[src/rtl/md_unit_if.sv]
// md_unit_if: request/result bundle between a pipeline and the multiply/divide unit.
interface md_unit_if #(parameter int N = 32);
  logic         start;
  logic [1:0]   op;
  logic [N-1:0] a;
  logic [N-1:0] b;
  logic         flush;
  logic         hi_we;
  logic         lo_we;
  logic [N-1:0] wdata;
  logic         busy;
  logic         done;
  logic         div0;
  logic [N-1:0] hi;
  logic [N-1:0] lo;
  modport master (
    output start, op, a, b, flush, hi_we, lo_we, wdata,
    input  busy, done, div0, hi, lo
  );
  modport slave (
    input  start, op, a, b, flush, hi_we, lo_we, wdata,
    output busy, done, div0, hi, lo
  );
endinterface

[src/rtl/md_unit.sv]
// md_unit: iterative MULT/MULTU/DIV/DIVU with HI/LO registers, one bit per cycle.
module md_unit #(parameter int N = 32) (
  input logic    clk,
  input logic    rst_n,
  md_unit_if.slave bus
);
  localparam int CW = $clog2(N);
  typedef enum logic [1:0] {IDLE, RUN, FIN} state_t;
  state_t         state, state_d;
  logic [CW-1:0]  cnt;
  logic [N-1:0]   opd;
  logic [2*N-1:0] acc, acc_nx, prod;
  logic [N+1:0]   alu;
  logic [N:0]     rem_sh;
  logic [N-1:0]   a_mag, b_mag, q, r;
  logic           is_div, neg_q, neg_r, b_zero, sa, sb, go;
  always_comb begin
    sa      = ~bus.op[0] & bus.a[N-1];
    sb      = ~bus.op[0] & bus.b[N-1];
    a_mag   = sa ? -bus.a : bus.a;
    b_mag   = sb ? -bus.b : bus.b;
    go      = bus.start & ~bus.flush;
    state_d = state;
    if (state == IDLE)
      state_d = go ? RUN : IDLE;
    else if (bus.flush)
      state_d = IDLE;
    else if (state == RUN)
      state_d = (cnt == CW'(N-1)) ? FIN : RUN;
    else
      state_d = IDLE;
  end
  // One shared adder: add multiplicand into the upper half, or trial-subtract the divisor
  // from the left-shifted partial remainder (top bit is the borrow).
  always_comb begin
    rem_sh = acc[2*N-1:N-1];
    alu    = is_div ? {1'b0, rem_sh} - {2'b0, opd} : {2'b0, acc[2*N-1:N]} + {2'b0, opd};
    acc_nx = is_div ? (alu[N+1] ? {acc[2*N-2:0], 1'b0} : {alu[N-1:0], acc[N-2:0], 1'b1})
                    : (acc[0] ? {alu[N:0], acc[N-1:1]} : {1'b0, acc[2*N-1:1]});
    prod   = neg_q ? -acc : acc;
    q      = neg_q ? -acc[N-1:0] : acc[N-1:0];
    r      = neg_r ? -acc[2*N-1:N] : acc[2*N-1:N];
  end
  assign bus.busy = (state != IDLE);
  always_ff @(posedge clk or negedge rst_n)
    if (!rst_n) state <= IDLE;
    else        state <= state_d;
  always_ff @(posedge clk or negedge rst_n) begin
    if (!rst_n) begin
      cnt      <= '0;
      opd      <= '0;
      acc      <= '0;
      is_div   <= 1'b0;
      neg_q    <= 1'b0;
      neg_r    <= 1'b0;
      b_zero   <= 1'b0;
      bus.hi   <= '0;
      bus.lo   <= '0;
      bus.done <= 1'b0;
      bus.div0 <= 1'b0;
    end else begin
      bus.done <= 1'b0;
      bus.div0 <= 1'b0;
      if (state == IDLE) begin
        if (go) begin
          is_div <= bus.op[1];
          neg_q  <= sa ^ sb;
          neg_r  <= sa;
          b_zero <= (bus.b == '0);
          cnt    <= '0;
          opd    <= bus.op[1] ? b_mag : a_mag;
          acc    <= {{N{1'b0}}, bus.op[1] ? a_mag : b_mag};
        end else begin
          if (bus.hi_we) bus.hi <= bus.wdata;
          if (bus.lo_we) bus.lo <= bus.wdata;
        end
      end else if (!bus.flush) begin
        if (state == RUN) begin
          acc <= acc_nx;
          cnt <= cnt + 1'b1;
        end else begin
          // A zero divisor leaves |a| in the remainder half, so hi comes out as a unchanged.
          bus.done <= 1'b1;
          bus.div0 <= is_div & b_zero;
          bus.hi   <= is_div ? r : prod[2*N-1:N];
          bus.lo   <= is_div ? (b_zero ? '1 : q) : prod[N-1:0];
        end
      end
    end
  end
endmodule

[src/flat_wrapper.sv]
// flat-port wrapper written by rule: the top's interface ports become plain ports
module md_unit_flat 
#(parameter int N = 32)
  (clk, rst_n, bus_start, bus_op, bus_a, bus_b, bus_flush, bus_hi_we, bus_lo_we, bus_wdata, bus_busy, bus_done, bus_div0, bus_hi, bus_lo);
  md_unit_if #(.N(N)) bus_i ();
  input logic clk;
  input logic rst_n;
  input wire logic [$bits(bus_i.start)-1:0] bus_start;
  input wire logic [$bits(bus_i.op)-1:0] bus_op;
  input wire logic [$bits(bus_i.a)-1:0] bus_a;
  input wire logic [$bits(bus_i.b)-1:0] bus_b;
  input wire logic [$bits(bus_i.flush)-1:0] bus_flush;
  input wire logic [$bits(bus_i.hi_we)-1:0] bus_hi_we;
  input wire logic [$bits(bus_i.lo_we)-1:0] bus_lo_we;
  input wire logic [$bits(bus_i.wdata)-1:0] bus_wdata;
  output wire logic [$bits(bus_i.busy)-1:0] bus_busy;
  output wire logic [$bits(bus_i.done)-1:0] bus_done;
  output wire logic [$bits(bus_i.div0)-1:0] bus_div0;
  output wire logic [$bits(bus_i.hi)-1:0] bus_hi;
  output wire logic [$bits(bus_i.lo)-1:0] bus_lo;
  assign bus_i.start = bus_start;
  assign bus_i.op = bus_op;
  assign bus_i.a = bus_a;
  assign bus_i.b = bus_b;
  assign bus_i.flush = bus_flush;
  assign bus_i.hi_we = bus_hi_we;
  assign bus_i.lo_we = bus_lo_we;
  assign bus_i.wdata = bus_wdata;
  assign bus_busy = bus_i.busy;
  assign bus_done = bus_i.done;
  assign bus_div0 = bus_i.div0;
  assign bus_hi = bus_i.hi;
  assign bus_lo = bus_i.lo;
  md_unit #(.N(N)) u_core (.clk(clk), .rst_n(rst_n), .bus(bus_i));
endmodule
[config.mk]
export PLATFORM = asap7
export DESIGN_NAME = md_unit_flat
export DESIGN_NICKNAME = d
export VERILOG_FILES = /design/src/rtl/md_unit_if.sv /design/src/rtl/md_unit.sv /design/src/flat_wrapper.sv
export SDC_FILE = /design/constraint.sdc
export NUM_CORES = 1
export LEC_CHECK = 0
export BUFFER_PORTS_ARGS = -buffer_cell BUFx2_ASAP7_75t_R
export CAP_MARGIN = 20
export CORE_MARGIN = 2
export CORE_UTILIZATION = 50
export CORNER = TC
export CTS_BUF_LIST = BUFx8_ASAP7_75t_R
export DETAILED_ROUTE_END_ITERATION = 8
export GPL_ROUTABILITY_DRIVEN = 0
export PLACE_DENSITY = 0.7
export SYNTH_ARGS = -nofsm -noshare
export SYNTH_HDL_FRONTEND = slang
export SYNTH_SLANG_ARGS = --single-unit
export TNS_END_PERCENT = 20
[constraint.sdc]
# times in ps, capacitances in fF
create_clock -name clk -period 650 [get_ports clk]
set_input_delay 32.5 -clock clk [delete_from_list [all_inputs] [get_ports clk]]
set_output_delay 32.5 -clock clk [all_outputs]
set_load 2 [all_outputs]
# == Word level (Yosys, flattened, before mapping) ==
# Cells that the tools add are included.
# classes
muxes,43
magnitude_cmp,0
n_reduce_logical,8
add_sub_neg,8
mul,0
n_div,0
n_eq_ne,8
shift,0
n_bitwise,7
# op_table
operator,count
32-bit two-way mux,19
64-bit two-way mux,8
32-bit negation,4
64-bit negation,1
34-bit two-way mux,1
33-bit by 32-bit subtractor with 34-bit output,1
32-bit by 32-bit adder with 33-bit output,1
32-bit logical NOT,1
5-bit two-way mux,4
2-bit two-way mux,4
4-bit AND reduction,2
1-bit two-way mux,7
"2-bit by 1-bit != test with 1-bit output, second input constant",3
"2-bit != test, second input constant",3
"5-bit by 1-bit adder with 5-bit output, second input constant",1
"5-bit == test, second input constant",1
1-bit AND,4
2-bit nonzero test,2
3-bit AND reduction,1
"2-bit by 1-bit == test with 1-bit output, second input constant",1
2-bit logical NOT,1
1-bit NOT,2
2-bit AND reduction,1
1-bit bitwise XOR,1
# totals
ff_bits,173
romBits,0
mem_count,0
input_bits,104
ram_bits,0
latchBits,0

# == Logic depth before layout (Yosys ltp) ==
# Gate-level depths: netlist (run 1).
# logic_depth
ltp_word,7
depth_mapped,14

# == Worst setup path after synthesis (run 1) ==
# Ideal clock, no wire load.
# synth_timing
path_type,register to register
from,register u_core.acc[0]
to,"register, netlist name u_core.bus.hi[18]"
t_required_ps,624.2
arrival_ps,470.5
stages_incl_launch_ff,13
setup_slack_ps,153.7
path_cell_list,DFFASRHQNx1 BUFx2 AND5x1 AND5x1 AND4x1 AND3x1 AND3x1 AND2x2 OA21x2 AO22x1 XNOR2x2 OA211x2 AOI21x1
# synth_between
elab_chain_len,6
# synth_lines
item,line_no,source
from (decl),md_unit.sv:12,"logic [2*N-1:0] acc, acc_nx, prod;"
from (signal assigned),md_unit.sv:72,"acc <= {{N{1'b0}}, bus.op[1] ? a_mag : b_mag};"
from (signal assigned),md_unit.sv:79,acc <= acc_nx;
64-bit negation,md_unit.sv:40,prod = neg_q ? -acc : acc;
64-bit two-way mux,md_unit.sv:40,
32-bit two-way mux,md_unit.sv:85,bus.hi <= is_div ? r : prod[2*N-1:N];
32-bit two-way mux,md_unit.sv:78,if (state == RUN) begin
32-bit two-way mux,md_unit.sv:77,end else if (!bus.flush) begin
32-bit two-way mux,md_unit.sv:64,if (state == IDLE) begin
# No other way between the ends. The select of a mux whose other input is x is not followed.
# A chain may end at the register's enable or synchronous reset.

# == Final worst setup path (run 1) ==
# layout_timing
from,register u_core.acc[33]
to,register u_core.acc[36]
# layout_between
elab_chain_len,7
# layout_lines
item,line_no,source
33-bit by 32-bit subtractor with 34-bit output or 32-bit by 32-bit adder with 33-bit output (tied branches),md_unit.sv:37,"alu = is_div ? {1'b0, rem_sh} - {2'b0, opd} : {2'b0, acc[2*N-1:N]} + {2'b0, opd};"
34-bit two-way mux (*),md_unit.sv:37,
64-bit two-way mux (on tied branches),"md_unit.sv:39, md_unit.sv:38",
64-bit two-way mux (*),md_unit.sv:38,"acc_nx = is_div ? (alu[N+1] ? {acc[2*N-2:0], 1'b0} : {alu[N-1:0], acc[N-2:0], 1'b1})"
64-bit two-way mux (*),md_unit.sv:78,
64-bit two-way mux (*),md_unit.sv:77,
64-bit two-way mux (*),md_unit.sv:64,
# Mark *: on every way between the ends. The rest lies on a longest branch, timed or not. The select of a mux whose other input is x is not followed.

==> qor.csv, run 1 <==
metric,value,unit
status,"finished, final reports clean",
clkSinkCount,173,
cts_tree,built,
fin_ws,82.4,ps
diodes,0,
clock_latency,72,ps
cts_max_level,4,
synth_fa_ha_area_frac,0.0240,
fin_crit,568,ps
drt-wirelength-per-cell,3.01,um
synthSimpleGateAreaFrac,0.232,
drv_cap,0,
holdWs,5.19,ps
grt_pass1_vias,20100,
drive_above_1_share,0.433,
clk_pin_slew_worst_paths,22,ps
path_cells,INVx1 > OA222x2 > OA31x2 > OA31x2 > OA21x2 > OR2x2 > AOI21x1 > AO21x1 > BUFx6f > OR4x1 > OA211x2 > OAI22x1,
dp_hpwl,6.21,mm
start_kind,flip-flop,
max-clock-path-buffers,2,
netlist_area,280,um2
syn_avg_cell_area,0.122,um2
rsz0062_at_grt,no,
hold_class,input pin to flip-flop,
hold_viol,0,
synth_area_leader_cell,DFFASRHQNx1,
worstPathArrival,614,ps
cts_hold_buf,23,
wirelength,8.17,mm
port_buffers,170,
start_util,0.505,
grt_util_all_layers,0.125,
ir_drop,3.10,mV
yosysSeqAreaShare,0.234,
setup_violations,0,
r2r_slack,82,ps
postLayoutCoreUtil,0.546,
fmax,1.76,GHz
critPathSlowestCell,DFFASRHQNx1,
dieArea,765,um2
grt_max_degree,106,
crit_family,compound AO/OA/AOI/OAI gates,
synth_cells,2294,
layout_commonest_cell,AO21x1,
cp_num_buf_inv,2,
num_rows,87,
synth_comb_area_leader,compound AO/OA/AOI/OAI gates,
critPathRequiredTime,696,ps
cp-end-kind,flip-flop,
final.setup.tns,0,ps
postRouteAntennaNets,0,
async_flop_share,1.00,
ios,171,
nets,2635,
maxSlewViolCount,0,
synth_top_cells_by_area,"DFFASRHQNx1 23%, XNOR2x2 11%, AO21x1 7.7%, OA21x2 6.5%, BUFx2 4.9%",
core,554,um2
cts-root-buf,BUFx8,
p_leak,225,nW
numCtsBuffers,17,
critical_path_class,flip-flop to flip-flop,
cp_slowest_stage_delay,90,ps
cts_setup_buffers,0,
grt_pass1_wl,11.9,mm
cts_resized,0,
drc,0,
critPathMaxFanout,26,
synth_cell_type_count,40,
pre_cts_ws,107,ps
synth_compound_area_frac,0.289,
powerDensity,9310,nW/um2
vias_per_cell,8.53,
first_iter_violations,575,
placed_area,295,um2
overflow,0,
ys.flop_type,DFFASRHQNx1,
fin_crit_sh,0.873,
area_growth_syn_to_layout,8.19,%
synth_xor_area_frac,0.144,
fp.dieH,27.7,um
ys_seq_elements,173,
die_x,27.7,um
final_cell_mix,"246 x AO21x1, 193 x BUFx2, 190 x XNOR2x2",
crit_top_cell,OA31x2,
yosysWarnings,1,
slew_headroom,0.127,
yosysTopAreaCellShare,0.234,
worstMarginPinSlew,280,ps
fin_area,303,um2
vias,23200,
fin_worst_skew,6.33,ps
firstDrtPassIters,5,
## cells by family (layout without fill, tap and decap cells)
family	count (synthesis)	after routing
AO/OA/AOI/OAI	734	734
AND/OR/NAND/NOR	719	719
buffers and inverters	365	441
XOR/XNOR	252	252
flip-flops	173	173
adder cells (fa/ha/maj)	50	50
other	1	173
## state kept, by name, summed over array words and instances (netlist names)
name / flops
u_core.acc: 64
u_core.bus.hi: 32
u_core.bus.lo: 32
u_core.opd: 32
u_core.cnt: 5
u_core.state: 2
u_core.b_zero: 1
u_core.bus.div0: 1
u_core.bus.done: 1
u_core.is_div: 1
u_core.neg_q: 1
u_core.neg_r: 1
## worst min-delay path, stage by stage
cell and delay [ps]:
BUFx2 14, BUFx2 21, NOR2x1 21
## synthesized netlist by cell type, types with 21 or more instances
library cell,instances
DFFASRHQNx1,173
AO221x1,39
OA22x2,21
INVx1,177
AND3x1,75
OA21x2,177
AO22x1,24
BUFx2,188
OAI21x1,39
MAJx2,48
OA211x2,100
OR2x2,69
AND4x1,47
NAND2x1,149
XNOR2x2,190
XOR2x2,62
NOR2x1,91
AO21x1,246
OR3x1,96
AND2x2,147
AOI21x1,30
## report_power, final
part           switching, mW  internal, mW  total [mW]
Sequential             0.170         0.404       0.574
Clock                  0.157         0.113       0.270
Combinational          0.947          1.03        1.98
Total                   1.27          1.55        2.82
## area by class of cell
| type | instances | area, um2 |
|---|---|---|
| Clock buffer | 18 | 3.15 |
| Clock inverter | 14 | 3.05 |
| Fill cell | 3026 | 251 |
| Inverter | 177 | 7.77 |
| Multi-Input combinational cell | 1755 | 193 |
| Sequential cell | 173 | 65.6 |
| Tap cell | 174 | 5.07 |
| Tie cell | 173 | 7.57 |
| Timing Repair Buffer | 232 | 17.8 |
## per-layer routing
layer / track usage / wire, um
M5: 0.0264 / 199
M3: 0.254 / 3990
M7: 0 / 0
M2: 0.289 / 2840
M4: 0.0373 / 1150
M6: 0 / 0
## worst paths after layout
path | startpoint | endpoint | depth (start not counted)
hold / removal | bus_flush | u_core.bus.done | 3
setup reg to reg | u_core.acc[33] | u_core.acc[36] | 12
min in group asynchronous | rst_n | u_core.acc[53] | 3
hold reg to reg | u_core.b_zero | u_core.b_zero | 1
setup / recovery | u_core.acc[33] | u_core.acc[36] | 12
max in group asynchronous | rst_n | u_core.opd[15] | 4
## through the flow
stage,power (mW),instances
floorplan,2.25,2466
CTS,2.79,2715
global placement,2.51,2660
detailed placement,2.53,2660
global route,2.90,2716
finish,2.82,2716
Note: power is estimated with default switching activity, not from simulation.
==> inputs of run 2 (changes only) <==
--- a/config.mk
+++ b/config.mk
@@ -7,13 +7,15 @@
 export LEC_CHECK = 0
 export BUFFER_PORTS_ARGS = -buffer_cell BUFx2_ASAP7_75t_R
 export CAP_MARGIN = 20
+export CELL_PAD_IN_SITES_DETAIL_PLACEMENT = 1
+export CELL_PAD_IN_SITES_GLOBAL_PLACEMENT = 2
 export CORE_MARGIN = 2
-export CORE_UTILIZATION = 50
+export CORE_UTILIZATION = 41
 export CORNER = TC
 export CTS_BUF_LIST = BUFx8_ASAP7_75t_R
 export DETAILED_ROUTE_END_ITERATION = 8
 export GPL_ROUTABILITY_DRIVEN = 0
-export PLACE_DENSITY = 0.7
+export PLACE_DENSITY_LB_ADDON = 0.1
 export SYNTH_ARGS = -nofsm -noshare
 export SYNTH_HDL_FRONTEND = slang
 export SYNTH_SLANG_ARGS = --single-unit
==> run 2 against run 1 <==
Die area up 19%. Register-to-register slack about the same. Combinational power about the same. Sequential power down 1%. Worst hold slack worse by 0.82 ps. Worst setup slack worse by 1.1 ps. Global-route usage down 0.32 points. Final cell count up 2.9%. Critical path depth unchanged. First-iteration DRC count down 13%. Critical path type unchanged. Critical endpoint unchanged. Largest cell class unchanged.
==> qor.csv, run 2 (synthesis results as in run 1) <==
metric,value,unit
fin_area,306,um2
fin_worst_skew,12.5,ps
final.setup.tns,0,ps
ios,171,
powerDensity,9280,nW/um2
critPathMaxFanout,26,
dp_hpwl,7.29,mm
fp.dieH,30.1,um
fin_crit_sh,0.875,
diodes,0,
layout.cells.non_filler,2795,
drc,0,
slew_headroom,0.00804,
cts_hold_buf,26,
cts_resized,0,
grt_max_degree,104,
drt-wirelength-per-cell,3.37,um
critical_path_class,flip-flop to flip-flop,
postRouteAntennaNets,0,
vias_per_cell,8.38,
critPathRequiredTime,698,ps
area_growth_syn_to_layout,9.26,%
worstPathArrival,617,ps
routed-wl-m3,4.51,mm
cts-root-buf,BUFx8,
cp-startpoint,u_core.acc[34],
wirelength,9.42,mm
dp_cells,2735,
setup_violations,0,
start_kind,flip-flop,
core,675,um2
maxSlewViolCount,0,
drv_cap,0,
drive_above_1_share,0.435,
port_buffers,170,
worstMarginPinSlew,317,ps
rsz0062_at_grt,no,
num_rows,96,
start_util,0.415,
status,"finished, final reports clean",
overflow,0,
top_register,u_core.acc,
drt-m2-wl,3.94,mm
grt_util_all_layers,0.122,
rr_worst_depth,12,
worstHoldEndpoint,u_core.bus.hi[26],
total_power,2.84,mW
path_cells,INVx1 > AO22x1 > AND4x1 > OA31x2 > OA21x2 > OR2x2 > AOI21x1 > AO21x1 > BUFx3 > OR4x1 > OA211x2 > OAI22x1,
largest_reg_flops,64,
critPathSlowestCell,DFFASRHQNx1,
fin_ws,81.3,ps
crit_cells,12,
hold_path_depth,4,
clock_latency,78,ps
crit_family,compound AO/OA/AOI/OAI gates,
clkSinkCount,173,
ir_drop,2.64,mV
pre_cts_ws,102,ps
worstReg2RegEnd,u_core.acc[36],
hold_viol,0,
hold_class,input pin to flip-flop,
layout_commonest_cell,AO21x1,
clk_pin_slew_worst_paths,23,ps
numCtsBuffers,17,
max-clock-path-buffers,2,
vias,23400,
dieArea,908,um2
holdWs,4.37,ps
grt_pass1_vias,20700,
nets,2647,
final_cell_mix,"246 x AO21x1, 197 x BUFx2, 190 x XNOR2x2",
placed_area,298,um2
cp_slowest_stage_delay,107,ps
cts_setup_buffers,0,
fin_crit,569,ps
firstDrtPassIters,4,
r2r_slack,81,ps
fmax,1.76,GHz
p_leak,226,nW
cts_tree,built,
grt_pass1_wl,13.4,mm
postLayoutCoreUtil,0.453,
cp-end-kind,flip-flop,
reg2reg_from,u_core.acc[34],
cts_max_level,4,
die_x,30.1,um
hold_start,bus_wdata[26],
wl_m4,804,um
cp_num_buf_inv,2,
first_iter_violations,500,
[run 2: changes by cell type in the layout (fill, tap and decap cells not counted), sizes merged]
cell,delta
INV,-1
CKINVDC,+2
BUF,+11
[run 2: layout make-up]
type | instances | area, um2
Fill cell | 4579 | 369
Multi-Input combinational cell | 1755 | 193
Sequential cell | 173 | 65.6
Timing Repair Buffer | 244 | 18.7
Inverter | 177 | 7.77
Tie cell | 173 | 7.57
Tap cell | 241 | 7.03
Clock inverter | 15 | 3.41
Clock buffer | 17 | 2.97
[run 2: tightest hold or removal path, cell delays in order]
cell and delay, ps:
BUFx2 16, NAND2x1 14, OA211x2 26, AOI21x1 8
[run 2: how the worst max path moves through the flow]
stage                                    to  slack, ps
after floorplan           u_core.bus.hi[18]        154
after global routing         u_core.acc[36]         73
final                        u_core.acc[36]         81
after CTS                    u_core.acc[36]         96
after global placement       u_core.acc[63]        113
after detailed placement     u_core.acc[36]        102
[run 2: per-layer routing]
layer	share of wire	track usage
M7	0	0
M6	0.00011	0
M5	0.017	0.0188
M4	0.085	0.0299
M3	0.48	0.243
M2	0.42	0.300
[run 2: where the power goes]
group	internal [mW]	switching (mW)
clock	0.108	0.157
sequential	0.404	0.164
combinational	1.03	0.974
total	1.54	1.30
==> inputs of run 3 (changes only) <==
--- a/config.mk
+++ b/config.mk
@@ -6,10 +6,9 @@
 export NUM_CORES = 1
 export LEC_CHECK = 0
 export BUFFER_PORTS_ARGS = -buffer_cell BUFx2_ASAP7_75t_R
-export CAP_MARGIN = 20
+export CAP_MARGIN = 30
 export CELL_PAD_IN_SITES_DETAIL_PLACEMENT = 1
 export CELL_PAD_IN_SITES_GLOBAL_PLACEMENT = 2
-export CORE_MARGIN = 2
 export CORE_UTILIZATION = 41
 export CORNER = TC
 export CTS_BUF_LIST = BUFx8_ASAP7_75t_R
==> run 3 against run 2 <==
The run now ends with max-slew violations unresolved. Utilization fell by 0.18 points. Final cell count fell by 0.25%. Clock skew fell by 6.4 ps. Critical endpoint is now u_core.acc[61]. Largest cell class unchanged.
==> qor.csv, run 3 (synthesis results as in run 1) <==
metric,value,unit
status,finished with violations,
violations,max-slew violations,
ios,171,
rr_worst_depth,13,
drt-wirelength-per-cell,3.30,um
setup_violations,0,
p_leak,226,nW
numCtsBuffers,17,
drt-m2-wl,3.89,mm
final_cell_mix,"246 x AO21x1, 195 x BUFx2, 190 x XNOR2x2",
clkSinkCount,173,
fmax,1.81,GHz
clock_latency,72,ps
clk_pin_slew_worst_paths,23,ps
path_cells,INVx1 > FAx1 > MAJx2 > AOI211x1 > OA21x2 > AOI211x1 > OA31x2 > OA21x2 > XOR2x2 > AND2x2 > XNOR2x2 > AO221x1 > OAI22x1,
layout.cells.non_filler,2788,
cts_tree,built,
postRouteAntennaNets,0,
max-clock-path-buffers,2,
vias,23300,
dp_cells,2729,
grt_pass1_vias,20400,
cp-end-kind,flip-flop,
critPathMaxFanout,9,
num_rows,96,
hold_viol,0,
area_growth_syn_to_layout,9.05,%
worstMarginPinSlew,328,ps
reg2reg_from,u_core.acc[33],
nets,2640,
grt_max_degree,125,
pre_cts_ws,103,ps
critPathRequiredTime,697,ps
top_register,u_core.acc,
first_iter_violations,483,
dp_hpwl,7.06,mm
die_x,28.1,um
drc,0,
overflow,0,
final.setup.tns,0,ps
fin_crit,551,ps
hold_start,bus_wdata[20],
diodes,0,
ir_drop,2.66,mV
fin_crit_sh,0.848,
worstHoldEndpoint,u_core.bus.lo[20],
r2r_slack,99,ps
postLayoutCoreUtil,0.452,
rsz0062_at_grt,no,
routed-wl-m3,4.41,mm
hold_class,input pin to flip-flop,
fin_area,305,um2
placed_area,297,um2
port_buffers,170,
cts-root-buf,BUFx8,
start_util,0.414,
critPathSlowestCell,DFFASRHQNx1,
largest_reg_flops,64,
cts_max_level,4,
drv_cap,0,
fin_worst_skew,6.10,ps
slew_headroom,-0.0244,
wl_m4,761,um
worstPathArrival,599,ps
cts_resized,0,
core,676,um2
wirelength,9.21,mm
dieArea,791,um2
cp_slowest_stage_delay,88,ps
worstReg2RegEnd,u_core.acc[61],
grt_pass1_wl,13.1,mm
vias_per_cell,8.36,
layout_commonest_cell,AO21x1,
drive_above_1_share,0.434,
critical_path_class,flip-flop to flip-flop,
firstDrtPassIters,4,
fin_ws,98.7,ps
hold_path_depth,3,
start_kind,flip-flop,
grt_util_all_layers,0.136,
powerDensity,9270,nW/um2
fp.dieH,28.1,um
maxSlewViolCount,24,
-- run 3: cell count changes in the layout (fill, tap and decap cells not counted) --
cell          before  now
BUFx3             43   36
CKINVDCx8          4    1
INVx8              1    4
BUFx2            197  195
BUFx8             17   19
CKINVDCx6p67       1    3
INVx3              2    0
BUFx10             0    1
BUFx16f            0    1
CKINVDCx10         1    0
CKINVDCx5p33       2    1
INVx11             1    0
INVx6              1    2
-- run 3: report_power, final --
part	switching [mW]	internal (mW)
combinational	0.960	1.03
sequential	0.171	0.404
clock	0.150	0.115
-- run 3: timing repair --
| item | CTS | global route |
|---|---|---|
| endpoints found under the hold margin | 97 | 1 |
| setup buffers | 0 | 0 |
| hold buffers | 25 | 1 |
-- run 3: stage by stage --
| stage | total power [mW] | hold WS (ps) |
|---|---|---|
| finish | 2.83 | 6.57 |
| global route | 2.92 | 0.725 |
| CTS | 2.82 | 0.0822 |
| detailed placement | 2.55 | 58.3 |
| global placement | 2.53 | 58.3 |
| floorplan | 2.25 | 11.3 |
-- run 3: how the worst max path moves through the flow --
stage	cells after the start	slack [ps]	to	start
3_5_place_dp	13	103	u_core.acc[61]	u_core.acc[33]
4_1_cts	13	102	u_core.acc[61]	u_core.acc[33]
3_3_place_gp	13	112	u_core.acc[61]	u_core.acc[33]
6_report	13	99	u_core.acc[61]	u_core.acc[33]
2_1_floorplan	12	154	u_core.bus.hi[18]	u_core.acc[0]
5_1_grt	13	83	u_core.acc[61]	u_core.acc[33]
-- run 3: area by class of cell --
class	instances	area (um2)
Fill cell	4589	371
Multi-Input combinational cell	1755	193
Sequential cell	173	65.6
Timing Repair Buffer	237	18.4
Inverter	177	7.77
Tie cell	173	7.57
Tap cell	241	7.03
Clock buffer	19	3.32
Clock inverter	13	2.70
-- run 3: worst max-delay path, delay by kind of cell, from the launching register on --
family / cells / cell delay [ps]
buf+inv: 1 / 56
fa+ha+maj: 2 / 83
xor+xnor: 2 / 67
flops: 1 / 88
simple gates: 1 / 20
compound gates: 7 / 207
-- run 3: per-layer routing --
metal | track usage | share of wire | up-vias
M5 | 0.0211 | 0.016 | 0
M1 | - | - | 8294
M3 | 0.272 | 0.48 | 1318
M7 | 0 | 0 | -
M6 | 0 | 0 | 0
M2 | 0.343 | 0.42 | 13600
M4 | 0.0282 | 0.083 | 111
